File: config.mk
export PLATFORM = asap7
export DESIGN_NAME = safe_wrapper_csr
export DESIGN_NICKNAME = d
export VERILOG_FILES = /design/src/rtl/safe_wrapper_csr.sv
export SDC_FILE = /design/constraint.sdc
export NUM_CORES = 1
export LEC_CHECK = 0
export ABC_AREA = 1
export BUFFER_PORTS_ARGS = -buffer_cell BUFx2_ASAP7_75t_R
export CORE_AREA = 1 1 8.4 8.6
export CORNER = TC
export CTS_CLUSTER_DIAMETER = 25
export DETAILED_ROUTE_END_ITERATION = 8
export DIE_AREA = 0 0 9.4 9.6
export GPL_TIMING_DRIVEN = 1
export HOLD_SLACK_MARGIN = 8.0
export PLACE_DENSITY = 0.91
export SLEW_MARGIN = 10
export SYNTH_ARGS = -nofsm -noshare
export SYNTH_HDL_FRONTEND = slang
export SYNTH_SLANG_ARGS = --single-unit
export TNS_END_PERCENT = 30
File: constraint.sdc
# times in ps, capacitances in fF
create_clock -name clk_i -period 390 [get_ports clk_i]
set_input_delay 19.5 -clock clk_i [delete_from_list [all_inputs] [get_ports clk_i]]
set_output_delay 19.5 -clock clk_i [all_outputs]
set_load 2 [all_outputs]
File: src/rtl/safe_wrapper_csr.sv
// Safe-CPU mode sequencer: a CSR slave that halts all harts, commits the selected lockstep mode and resumes them.
// Optional WAIT_HALT abort counter is enabled by defining SAFE_CSR_TIMEOUT_EN.
package safe_wrapper_csr_pkg;
    typedef struct packed {
        logic [31:0] addr;
        logic        write;
        logic [31:0] wdata;
        logic [3:0]  wstrb;
        logic        valid;
    } reg_req_t;

    typedef struct packed {
        logic [31:0] rdata;
        logic        error;
        logic        ready;
    } reg_rsp_t;
endpackage

module safe_wrapper_csr #(
    parameter int  NHARTS         = 3,
    parameter int  TIMEOUT_CYCLES = 1024,
    parameter type reg_req_t      = safe_wrapper_csr_pkg::reg_req_t,
    parameter type reg_rsp_t      = safe_wrapper_csr_pkg::reg_rsp_t
) (
    input  logic              clk_i,
    input  logic              rst_i,
    input  reg_req_t          reg_req_i,
    output reg_rsp_t          reg_rsp_o,
    input  logic [NHARTS-1:0] halted_i,
    output logic [NHARTS-1:0] debug_req_o,
    output logic              resume_o,
    output logic [1:0]        active_mode_o,
    output logic              busy_o
);

    typedef enum logic [2:0] {IDLE, HALT_REQ, WAIT_HALT, SWITCH, RESUME} state_t;

    state_t      state_reg, state_next;
    logic [1:0]  mode_reg;
    logic [1:0]  active_mode_reg;
    logic [15:0] switch_cnt_reg;
    logic        done_reg;
    logic        timeout_flag;

    logic [2:0]  idx;
    logic        wr, busy, halt_req, do_switch, do_timeout;
    logic        mode_we, start, clr_done;
    logic        err;
    logic [31:0] rdata, status_word;

    assign idx  = reg_req_i.addr[4:2];
    assign wr   = reg_req_i.valid & reg_req_i.write;
    assign busy = (state_reg != IDLE);

    assign mode_we  = wr && idx == 3'd0 && reg_req_i.wdata[1:0] != 2'd3 && !busy;
    assign start    = wr && idx == 3'd1 && reg_req_i.wdata[0];
    assign clr_done = wr && idx == 3'd2 && reg_req_i.wdata[1];

    // Address bits above the 5-bit window alias; wstrb is not honoured.
    logic unused_bits;
    assign unused_bits = ^{reg_req_i.addr[31:5], reg_req_i.addr[1:0], reg_req_i.wstrb,
                           reg_req_i.wdata[31:2]};

    always_comb begin
        status_word = '0;
        status_word[0] = busy;
        status_word[1] = done_reg;
        status_word[2] = timeout_flag;
        status_word[NHARTS+3:4] = halted_i;
    end

    always_comb begin
        rdata = '0;
        err   = 1'b0;
        case (idx)
            3'd0: begin
                rdata[1:0] = mode_reg;
                err = wr && (reg_req_i.wdata[1:0] == 2'd3 || busy);
            end
            3'd1: ;
            3'd2: rdata = status_word;
            3'd3: begin
                rdata[1:0] = active_mode_reg;
                err = wr;
            end
            3'd4: begin
                rdata[15:0] = switch_cnt_reg;
                err = wr;
            end
            default: err = 1'b1;
        endcase
    end

    assign reg_rsp_o.ready = reg_req_i.valid;
    assign reg_rsp_o.error = reg_req_i.valid & err;
    assign reg_rsp_o.rdata = rdata;

`ifdef SAFE_CSR_TIMEOUT_EN
    localparam int CNT_W = (TIMEOUT_CYCLES > 2) ? $clog2(TIMEOUT_CYCLES) : 1;
    logic [CNT_W-1:0] to_cnt_reg;
    logic             timeout_reg;
    logic             clr_timeout;
    logic             limit_hit;

    assign clr_timeout  = wr && idx == 3'd2 && reg_req_i.wdata[2];
    assign limit_hit    = (to_cnt_reg == CNT_W'(TIMEOUT_CYCLES - 1));
    assign timeout_flag = timeout_reg;

    always_ff @(posedge clk_i) begin
        if (rst_i) begin
            to_cnt_reg  <= '0;
            timeout_reg <= 1'b0;
        end else begin
            if (state_reg == HALT_REQ)
                to_cnt_reg <= '0;
            else if (state_reg == WAIT_HALT)
                to_cnt_reg <= to_cnt_reg + 1'b1;
            timeout_reg <= do_timeout | (timeout_reg & ~clr_timeout);
        end
    end
`else
    assign timeout_flag = 1'b0;
`endif

    always_comb begin
        state_next = state_reg;
        halt_req   = 1'b0;
        resume_o   = 1'b0;
        do_switch  = 1'b0;
        do_timeout = 1'b0;
        case (state_reg)
            IDLE: if (start) state_next = HALT_REQ;
            HALT_REQ: begin
                halt_req   = 1'b1;
                state_next = WAIT_HALT;
            end
            WAIT_HALT: begin
                halt_req = 1'b1;
                // A hart set that halts on the limit cycle still gets its switch.
                if (&halted_i) begin
                    state_next = SWITCH;
                end
`ifdef SAFE_CSR_TIMEOUT_EN
                else if (limit_hit) begin
                    do_timeout = 1'b1;
                    state_next = RESUME;
                end
`endif
            end
            SWITCH: begin
                halt_req   = 1'b1;
                do_switch  = 1'b1;
                state_next = RESUME;
            end
            RESUME: begin
                resume_o   = 1'b1;
                state_next = IDLE;
            end
            default: state_next = IDLE;
        endcase
    end

    always_ff @(posedge clk_i) begin
        if (rst_i) begin
            state_reg       <= IDLE;
            mode_reg        <= 2'd0;
            active_mode_reg <= 2'd0;
            switch_cnt_reg  <= 16'd0;
            done_reg        <= 1'b0;
        end else begin
            state_reg <= state_next;
            if (mode_we)
                mode_reg <= reg_req_i.wdata[1:0];
            if (do_switch) begin
                active_mode_reg <= mode_reg;
                if (switch_cnt_reg != 16'hFFFF)
                    switch_cnt_reg <= switch_cnt_reg + 16'd1;
            end
            done_reg <= do_switch | (done_reg & ~clr_done);
        end
    end

    generate
        for (genvar gi = 0; gi < NHARTS; gi++) begin : g_dbg
            assign debug_req_o[gi] = halt_req;
        end
    endgenerate

    assign active_mode_o = active_mode_reg;
    assign busy_o        = busy;

endmodule

==> After elaboration in Yosys (flattened, before gate mapping) <==
Cells that the tools add are included.
{ "totals": {"inputBits": 75, "reg_bits": 24, "elab_cells": 52, "out_inout_bits": 41} }
{ "op_classes": {"bitwise_logic": 5, "reduce_logical": 19, "muxes": 9, "n_eq_ne": 13, "addsub": 1} }
{ "op_table": {"columns": ["cell", "n"], "rows": [
  ["$pmux W14 S2", 1],
  ["$add A16 B1 Y16 const B", 1],
  ["$ne A16 B16 Y1 const B", 1],
  ["$eq A3 B2 Y1 const B", 4],
  ["$pmux W3 S4", 1],
  ["$logic_and A1 B1 Y1", 8],
  ["$pmux W2 S4", 1],
  ["$eq A3 B1 Y1 const B", 2],
  ["$eq A3 B3 Y1 const B", 2],
  ["$logic_not A3 Y1", 2],
  ["$mux W3", 2],
  ["$ne A2 B2 Y1 const B", 3],
  ["$reduce_and A2 Y1", 2],
  ["$reduce_or A2 Y1", 2],
  ["$and A1 B1 Y1", 3],
  ["$mux W1", 3],
  ["$pmux W1 S3", 1],
  ["$reduce_and A3 Y1", 1],
  ["$reduce_bool A3 Y1", 1],
  ["$reduce_or A3 Y1", 1],
  ["$eq A2 B2 Y1 const B", 1],
  ["$logic_not A1 Y1", 1],
  ["$logic_or A1 B1 Y1", 1],
  ["$not A1 Y1", 1],
  ["$or A1 B1 Y1", 1]
]} }

==> Depth between registers and ports, before layout <==
Gate-level depths: netlist (run 1).
{ "logic_depth": {"depth_word": 6, "depth_mapped": 8} }

==> Least setup slack after synthesis (run 1) <==
No wires, ideal clock.
{ "synth_path": {"path_kind": "register to register", "startpoint": "reg switch_cnt_reg[0]", "endpoint": "reg switch_cnt_reg[10]", "slack_ps": 128.7, "arrival_time_ps": 240.9, "stages_incl_launch_ff": 8, "required_time_ps": 369.7, "path_cell_list": "DFFHQNx1 NOR2x2 NAND2x2 NOR3x1 AOI21x1 BUFx6f AOI21x1 NOR2x2"} }
{ "synth_via": {"elab_chain_len": 2, "word_cells_on_any_way": 3, "classes_between": "1 x add/sub; 1 x eq/ne; 1 x reduce/logical"} }
{ "synth_rtl": {"columns": ["element", "line_no", "text"], "rows": [
  ["from (decl)", "41", "logic [15:0] switch_cnt_reg;"],
  ["from (signal assigned)", "177", "switch_cnt_reg <= switch_cnt_reg + 16'd1;"],
  ["parallel branches: the longest is 2 deep, another holds $add A16 B1 Y16", null, null]
]} }
Parallel ways; which one is timed is not known.
A chain may end at the register's enable or synchronous reset.

==> Worst setup path after layout (run 1) <==
{ "layout_path": {"startpoint": "reg switch_cnt_reg[0]", "endpoint": "reg switch_cnt_reg[2]"} }
The elaborated chain is that of the path after synthesis.

==> summary.md, run 1 <==
| Metric | Value |
|---|---|
| Flops & latches, synth | `24` |
| Core Footprint | `53.5 sq um` |
| Fill count | `around 300` |
| DRT Wirelength | `481 um` |
| Worst Tran Pin Value | `149 ps` |
| DR pass1 iterations | `2` |
| Share of layout cells above drive strength 1 | `27.2%` |
| Gpl congestion | `0.506` |
| Antenna Diode Count | `0` |
| Number of global-route vias before repair | `1905` |
| H-tree level count | `1` |
| Setup Crit Path Kind | `flip-flop to flip-flop` |
| VDD IR max | `1.29 mV` |
| Starting density of the core | `49.6%` |
| Syn-to-layout area delta | `14.3%` |
| DR WL/cell | `1.44 um` |
| IO Pins | `approximately 120` |
| Setup TNS Final | `0 ps` |
| Synthesized instance count | `~240` |
| GRT Total Usage | `6.73%` |
| Rows | `27` |
| Count of warnings emitted by yosys | `1` |
| First-pass GRT wire length | `~790 um` |
| CTS root buffer | `BUFx2` |
| Max-cap viol count | `0` |
| Drt initial violations | `25` |
| Post-DP HPWL | `375 um` |
| Die H | `9.60 um` |
| Crit path time final | `305 ps` |
| Clock buffer depth | `2` |
| Crit path max fanout | `14` |
| CTS Buf Count | `3` |
| P per Cell Area | `4090 nW/um^2` |
| Number of flip-flops in the largest register | `16` |
| Final Skew | `4.75 ps` |
| Crit path launch type | `flip-flop` |
| Req. time, crit path | `around 430 ps` |
| CTS sink cnt | `24` |
| CP endpoint kind | `flip-flop` |
| Leak pwr | `between 20 and 30 nW` |
| Nets | `355` |
| Worst Hold Class | `primary input to flip-flop` |
| Max transition margin | `between 50 and 60%` |
| Clock Pin Slew Worst Setup and Hold Paths | `42 ps` |
| Synth Cell Area | `about 27 sq um` |
| Die area | `90.2 sq um` |
| Setup-failing EPs final | `0` |
| Congestion Overflow GR | `0` |
| Quantity of I/O buffers inserted on ports | `36` |
| Sequential fraction of the synthesis area | `26.3%` |
| Run status | `complete, no violations` |
| Critical Path AT | `343 ps` |
| CTS Hold Buffers Added | `8` |
| Final Cycle Share | `78.1%` |
| Largest net degree at the start of global routing | `15` |
| Die W | `9.40 um` |
| Final hold vios | `0` |
| Post-CTS sizing | `0` |
| F_max | `3280 MHz` |
| RSZ-0062 raised after global routing | `false` |
| TritonCTS clock tree | `built` |
| Max-slew violations | `0` |
| DRC | `0` |
| WHS | `between 7 and 8 ps` |
| Antenna Nets Post-Route | `0` |
| Synth cell types | `29` |
| DR vias/cell | `5.82` |
| Latest clock arrival within the worst-skew pair | `between 50 and 60 ps` |
| Synth Area per Inst | `0.110 sq um` |
| Setup bufs post-CTS | `0` |
| DR vias | `1937` |
==> synthesized netlist by cell type, drive strengths merged <==
cell / instances / area [sq um]
NOR2: 41 / 3.82
INV: 38 / 1.68
NAND2: 34 / 3.03
BUF: 26 / 2.07
DFFHQN: 24 / 7.00
AOI21: 20 / 2.33
AND3: 8 / 0.816
OA21: 7 / 0.714
OAI21: 7 / 0.816
XOR2: 6 / 0.962
AND2: 5 / 0.437
AO21: 4 / 0.350
OR3: 4 / 0.350
AO32: 3 / 0.350
NAND3: 3 / 0.481
AOI211: 2 / 0.350
OAI22: 2 / 0.292
OR4: 2 / 0.204
AND4: 1 / 0.102
NOR3: 1 / 0.160
OA211: 1 / 0.117
OR2: 1 / 0.0875
TIELO: 1 / 0.0437
==> critical path, cell delays in order (launching register included) <==
cell and delay, ps:
DFFHQNx1 84, NOR2x2 35, NAND2x2 28, NOR3x1 24, AOI21x1 74, AOI21x1 30
NOR2x2 14
==> cells in the final DEF, fill, tap and decap left out <==
| cell type | synthesis | layout |
|---|---|---|
| NOR2x1 | 37 | 37 |
| AND4x1 | 1 | 1 |
| INVx2 | 1 | 1 |
| NOR3x1 | 1 | 1 |
| XOR2x2 | 6 | 6 |
| OA211x2 | 1 | 1 |
| OR4x1 | 2 | 2 |
| OR2x2 | 1 | 1 |
| AND3x1 | 7 | 7 |
| OA21x2 | 7 | 7 |
| NAND2x2 | 1 | 1 |
| NOR2x2 | 4 | 4 |
| AO21x1 | 4 | 4 |
| TIELOx1 | 1 | 16 |
| INVx1 | 37 | 37 |
| AOI21x1 | 20 | 20 |
| DFFHQNx1 | 24 | 24 |
| BUFx2 | 23 | 47 |
| NAND2x1 | 33 | 33 |
| NAND3x1 | 3 | 3 |
| AOI211x1 | 2 | 2 |
| BUFx4f | 0 | 1 |
| AO32x1 | 3 | 3 |
| OAI22x1 | 2 | 2 |
| AND2x2 | 5 | 5 |
| OR3x1 | 4 | 4 |
| AND3x4 | 1 | 1 |
| BUFx3 | 0 | 1 |
| OAI21x1 | 7 | 7 |
==> kinds of logic (layout without fill, tap and decap cells) <==
kind of cell,Yosys count,in the layout,synth area share (%)
AO/OA/AOI/OAI,46,46,20.0
XOR/XNOR,6,6,3.62
buffers and inverters,64,87,14.1
flip-flops,24,24,26.3
other,1,16,0.165
AND/OR/NAND/NOR,100,100,35.7
==> power by group <==
group | switching, mW | leakage [nW] | internal (mW)
Clock | 0.0233 | 0.341 | 0.0127
Combinational | 0.0106 | 20.0 | 0.00523
Sequential | 0.0000919 | 5.25 | 0.0722
==> per-stage QoR <==
step	total power [mW]	cell area [sq um]	instances	util, %	setup WS [ps]
6_report	0.124	30.4	333	56.7	85.4
5_1_grt	0.127	30.4	333	56.7	70.4
4_1_cts	0.124	30.4	333	56.7	84.3
3_5_place_dp	0.0904	29.4	321	55.0	87.9
3_3_place_gp	0.0902	29.4	321	55.0	92.3
2_1_floorplan	0.0890	27.2	256	-	129
==> layer usage <==
layer | GRT usage, % | wire, um
M2 | 14.2 | 171
M3 | 14.1 | 239
M4 | 1.73 | 42
M5 | 2.58 | 27
M6 | 0 | 0
M7 | 0 | 0
==> area by class of cell <==
class	instances	area, sq um	share of cell area, %
Multi-Input combinational cell	152	15.8	52.0
Inverter	38	1.68	5.52
Tap cell	54	1.57	5.19
Clock buffer	4	0.335	1.10
Sequential cell	24	7.00	23.1
Timing Repair Buffer	45	3.30	10.9
Tie cell	16	0.700	2.31
==> final timing paths <==
| path | startpoint | to | slack, ps | depth (start not counted) |
|---|---|---|---|---|
| setup / recovery | switch_cnt_reg[0]$_SDFFE_PP0P_ | switch_cnt_reg[2]$_SDFFE_PP0P_ | 85 | 6 |
| hold / removal | halted_i[2] | state_reg[0]$_SDFFE_PP0P_ | 8 | 4 |
| setup reg to reg | switch_cnt_reg[0]$_SDFFE_PP0P_ | switch_cnt_reg[2]$_SDFFE_PP0P_ | 85 | 6 |
| hold reg to reg | switch_cnt_reg[15]$_SDFFE_PP0P_ | switch_cnt_reg[15]$_SDFFE_PP0P_ | 61 | 1 |
(Power assumes the default switching activity.)
==> run 2: changes to the inputs <==
CORE_AREA = 1 1 9.1 9.3   (was 1 1 8.4 8.6)
DIE_AREA = 0 0 10.1 10.3   (was 0 0 9.4 9.6)
PLACE_DENSITY = 0.82   (was 0.91)
clock period = 267 ps   (was 390 ps; I/O delays follow)
==> summary.md, run 2 (same netlist as run 1, synthesis figures left out) <==
| Metric | Value |
|---|---|
| Antenna Diode Count | `0` |
| Design Power | `about 0.18 mW` |
| CP max-delay cell | `DFFHQNx1` |
| R2r worst-path depth | `8` |
| Syn-to-layout area delta | `21.0%` |
| P per Cell Area | `around 5500 nW/um^2` |
| Congestion Overflow GR | `0` |
| Starting density of the core | `40.8%` |
| Quantity of I/O buffers inserted on ports | `36` |
| Max-cap viol count | `0` |
| Crit path max fanout | `4` |
| Critical Path AT | `248 ps` |
| First-pass GRT wire length | `833 um` |
| Worst Tran Pin Value | `~64 ps` |
| M3 wire len | `~240 um` |
| CTS root buffer | `BUFx2` |
| DR vias/cell | `5.58` |
| Rows | `30` |
| Commonest non-fill, non-tap cell in the layout | `BUFx2` |
| Crit path launch type | `flip-flop` |
| DR WL/cell | `1.38 um` |
| TritonCTS clock tree | `built` |
| F_max | `3820 MHz` |
| Cell family with most CP delay | `flip-flops` |
| Post-route setup slack | `5.39 ps` |
| HP Start | `rst_i` |
| GRT Total Usage | `between 6 and 7%` |
| Run status | `complete, no violations` |
| DP Worst Slack | `14.9 ps` |
| Leak pwr | `between 20 and 30 nW` |
| Crit path time final | `262 ps` |
| Req. time, crit path | `approximately 250 ps` |
| CP max stage delay | `approximately 62 ps` |
| VDD IR max | `between 1.5 and 2 mV` |
| CTS sink cnt | `24` |
| DRC | `0` |
| Worst Path Buf+Inv | `2` |
| Die W | `between 10 and 15 um` |
| Routed wl M4 | `46 um` |
| Number of flip-flops in the largest register | `16` |
| Clock Pin Slew Worst Setup and Hold Paths | `46 ps` |
| Core Footprint | `65.2 sq um` |
| Drt initial violations | `51` |
| Latest clock arrival within the worst-skew pair | `52 ps` |
| Hold Path Depth | `4` |
| Setup-failing EPs final | `0` |
| Max transition margin | `80.1%` |
| Crit Reg-Reg Startpoint | `state_reg[0]$_SDFFE_PP0P_` |
| Final hold vios | `0` |
| Setup Crit Path Kind | `flip-flop to output pin` |
| CP dominant cell by count | `BUFx3` |
| Number of global-route vias before repair | `about 2000` |
| CP endpoint kind | `output pin` |
| Most frequent cells in the layout | `BUFx2, INVx1, NOR2x1, NAND2x1, DFFHQNx1` |
| WHS | `12.9 ps` |
| Final Cycle Share | `98.0%` |
| Nets | `372` |
| Reg-to-Reg End | `switch_cnt_reg[2]$_SDFFE_PP0P_` |
| CTS Buf Count | `3` |
| DRT Wirelength | `492 um` |
| Final Skew | `6.03 ps` |
| Largest net degree at the start of global routing | `15` |
| Finished Core Util | `roughly 50%` |
| M2 WL | `179 um` |
| FF-to-FF setup slack | `12 ps` |
| Crit-path cells | `BUFx3 -> AND3x4 -> OA21x2 -> OR2x2 -> AOI21x1 -> BUFx3` |
| Die area | `104 sq um` |
| Setup TNS Final | `0 ps` |
| H-tree level count | `1` |
| DR pass1 iterations | `2` |
| Fill count | `366` |
| Die H | `10.3 um` |
| Antenna Nets Post-Route | `0` |
| Worst Hold Class | `primary input to flip-flop` |
| Gpl congestion | `roughly 0.51` |
| Min-Delay Endpoint | `switch_cnt_reg[15]$_SDFFE_PP0P_` |
| DR vias | `1986` |
| Post-DP HPWL | `407 um` |
| Max-slew violations | `0` |
| IO Pins | `116` |
| Clock buffer depth | `2` |
| Share of layout cells above drive strength 1 | `31.8%` |
| RSZ-0062 raised after global routing | `true` |
## run 2: worst max path at each step
stage,startpoint,to,cells after the start
6_report,state_reg[1]$_SDFFE_PP0P_,reg_rsp_o[1],6
5_1_grt,state_reg[1]$_SDFFE_PP0P_,reg_rsp_o[1],6
4_1_cts,state_reg[1]$_SDFFE_PP0P_,reg_rsp_o[1],6
3_5_place_dp,switch_cnt_reg[2]$_SDFFE_PP0P_,switch_cnt_reg[0]$_SDFFE_PP0P_,8
3_3_place_gp,switch_cnt_reg[2]$_SDFFE_PP0P_,switch_cnt_reg[13]$_SDFFE_PP0P_,8
2_1_floorplan,switch_cnt_reg[0]$_SDFFE_PP0P_,switch_cnt_reg[10]$_SDFFE_PP0P_,7
## run 2: worst register-to-register path, delay by kind of cell (launching register included)
kind,cells,stage delay (ps)
flip-flops,1,76
buffers and inverters,3,66
AO/OA/AOI/OAI,2,37
AND/OR/NAND/NOR,3,64
## run 2: metrics by stage
step / std cells / area (sq um)
after global routing: 356 / 32.1
after floorplan: 256 / 27.2
after global placement: 340 / 30.7
after detailed placement: 340 / 30.7
final: 356 / 32.1
after CTS: 354 / 31.8
## run 2: report_power, final
group / switching (mW) / leakage [nW] / internal, mW
logic: 0.0156 / 23.5 / 0.00862
clock network: 0.0347 / 0.281 / 0.0133
registers: 0.0000991 / 5.25 / 0.105
total: 0.0504 / 29.1 / 0.127
## run 2: repair_timing
item                                    in CTS  in global routing
endpoints found under the setup margin       1                  5
hold endpoints to repair                    13                  0
setup buffers                                0                  2
cloned                                       0                  0
resized for setup                            1                  3
hold buffers                                10                  0
## run 2: area by class of cell
| type | count | area (sq um) | area share [%] |
|---|---|---|---|
| clock buffer | 3 | 0.219 | 0.681 |
| clock inverter | 1 | 0.0729 | 0.227 |
| inverter | 38 | 1.68 | 5.22 |
| multi-input combinational | 152 | 15.9 | 49.5 |
| sequential | 24 | 7.00 | 21.8 |
| tap | 60 | 1.75 | 5.44 |
| tie | 16 | 0.700 | 2.18 |
| timing repair buffer | 62 | 4.83 | 15.0 |
## run 2: per-layer routing
metal	global-route usage [%]	vias to the layer above	part of all wire, %
M1	-	830	-
M7	0	-	0
M4	1.99	32	9.3
M3	12.3	109	50
M6	0	0	0
M5	2.22	0	4.5
M2	12.8	1015	36
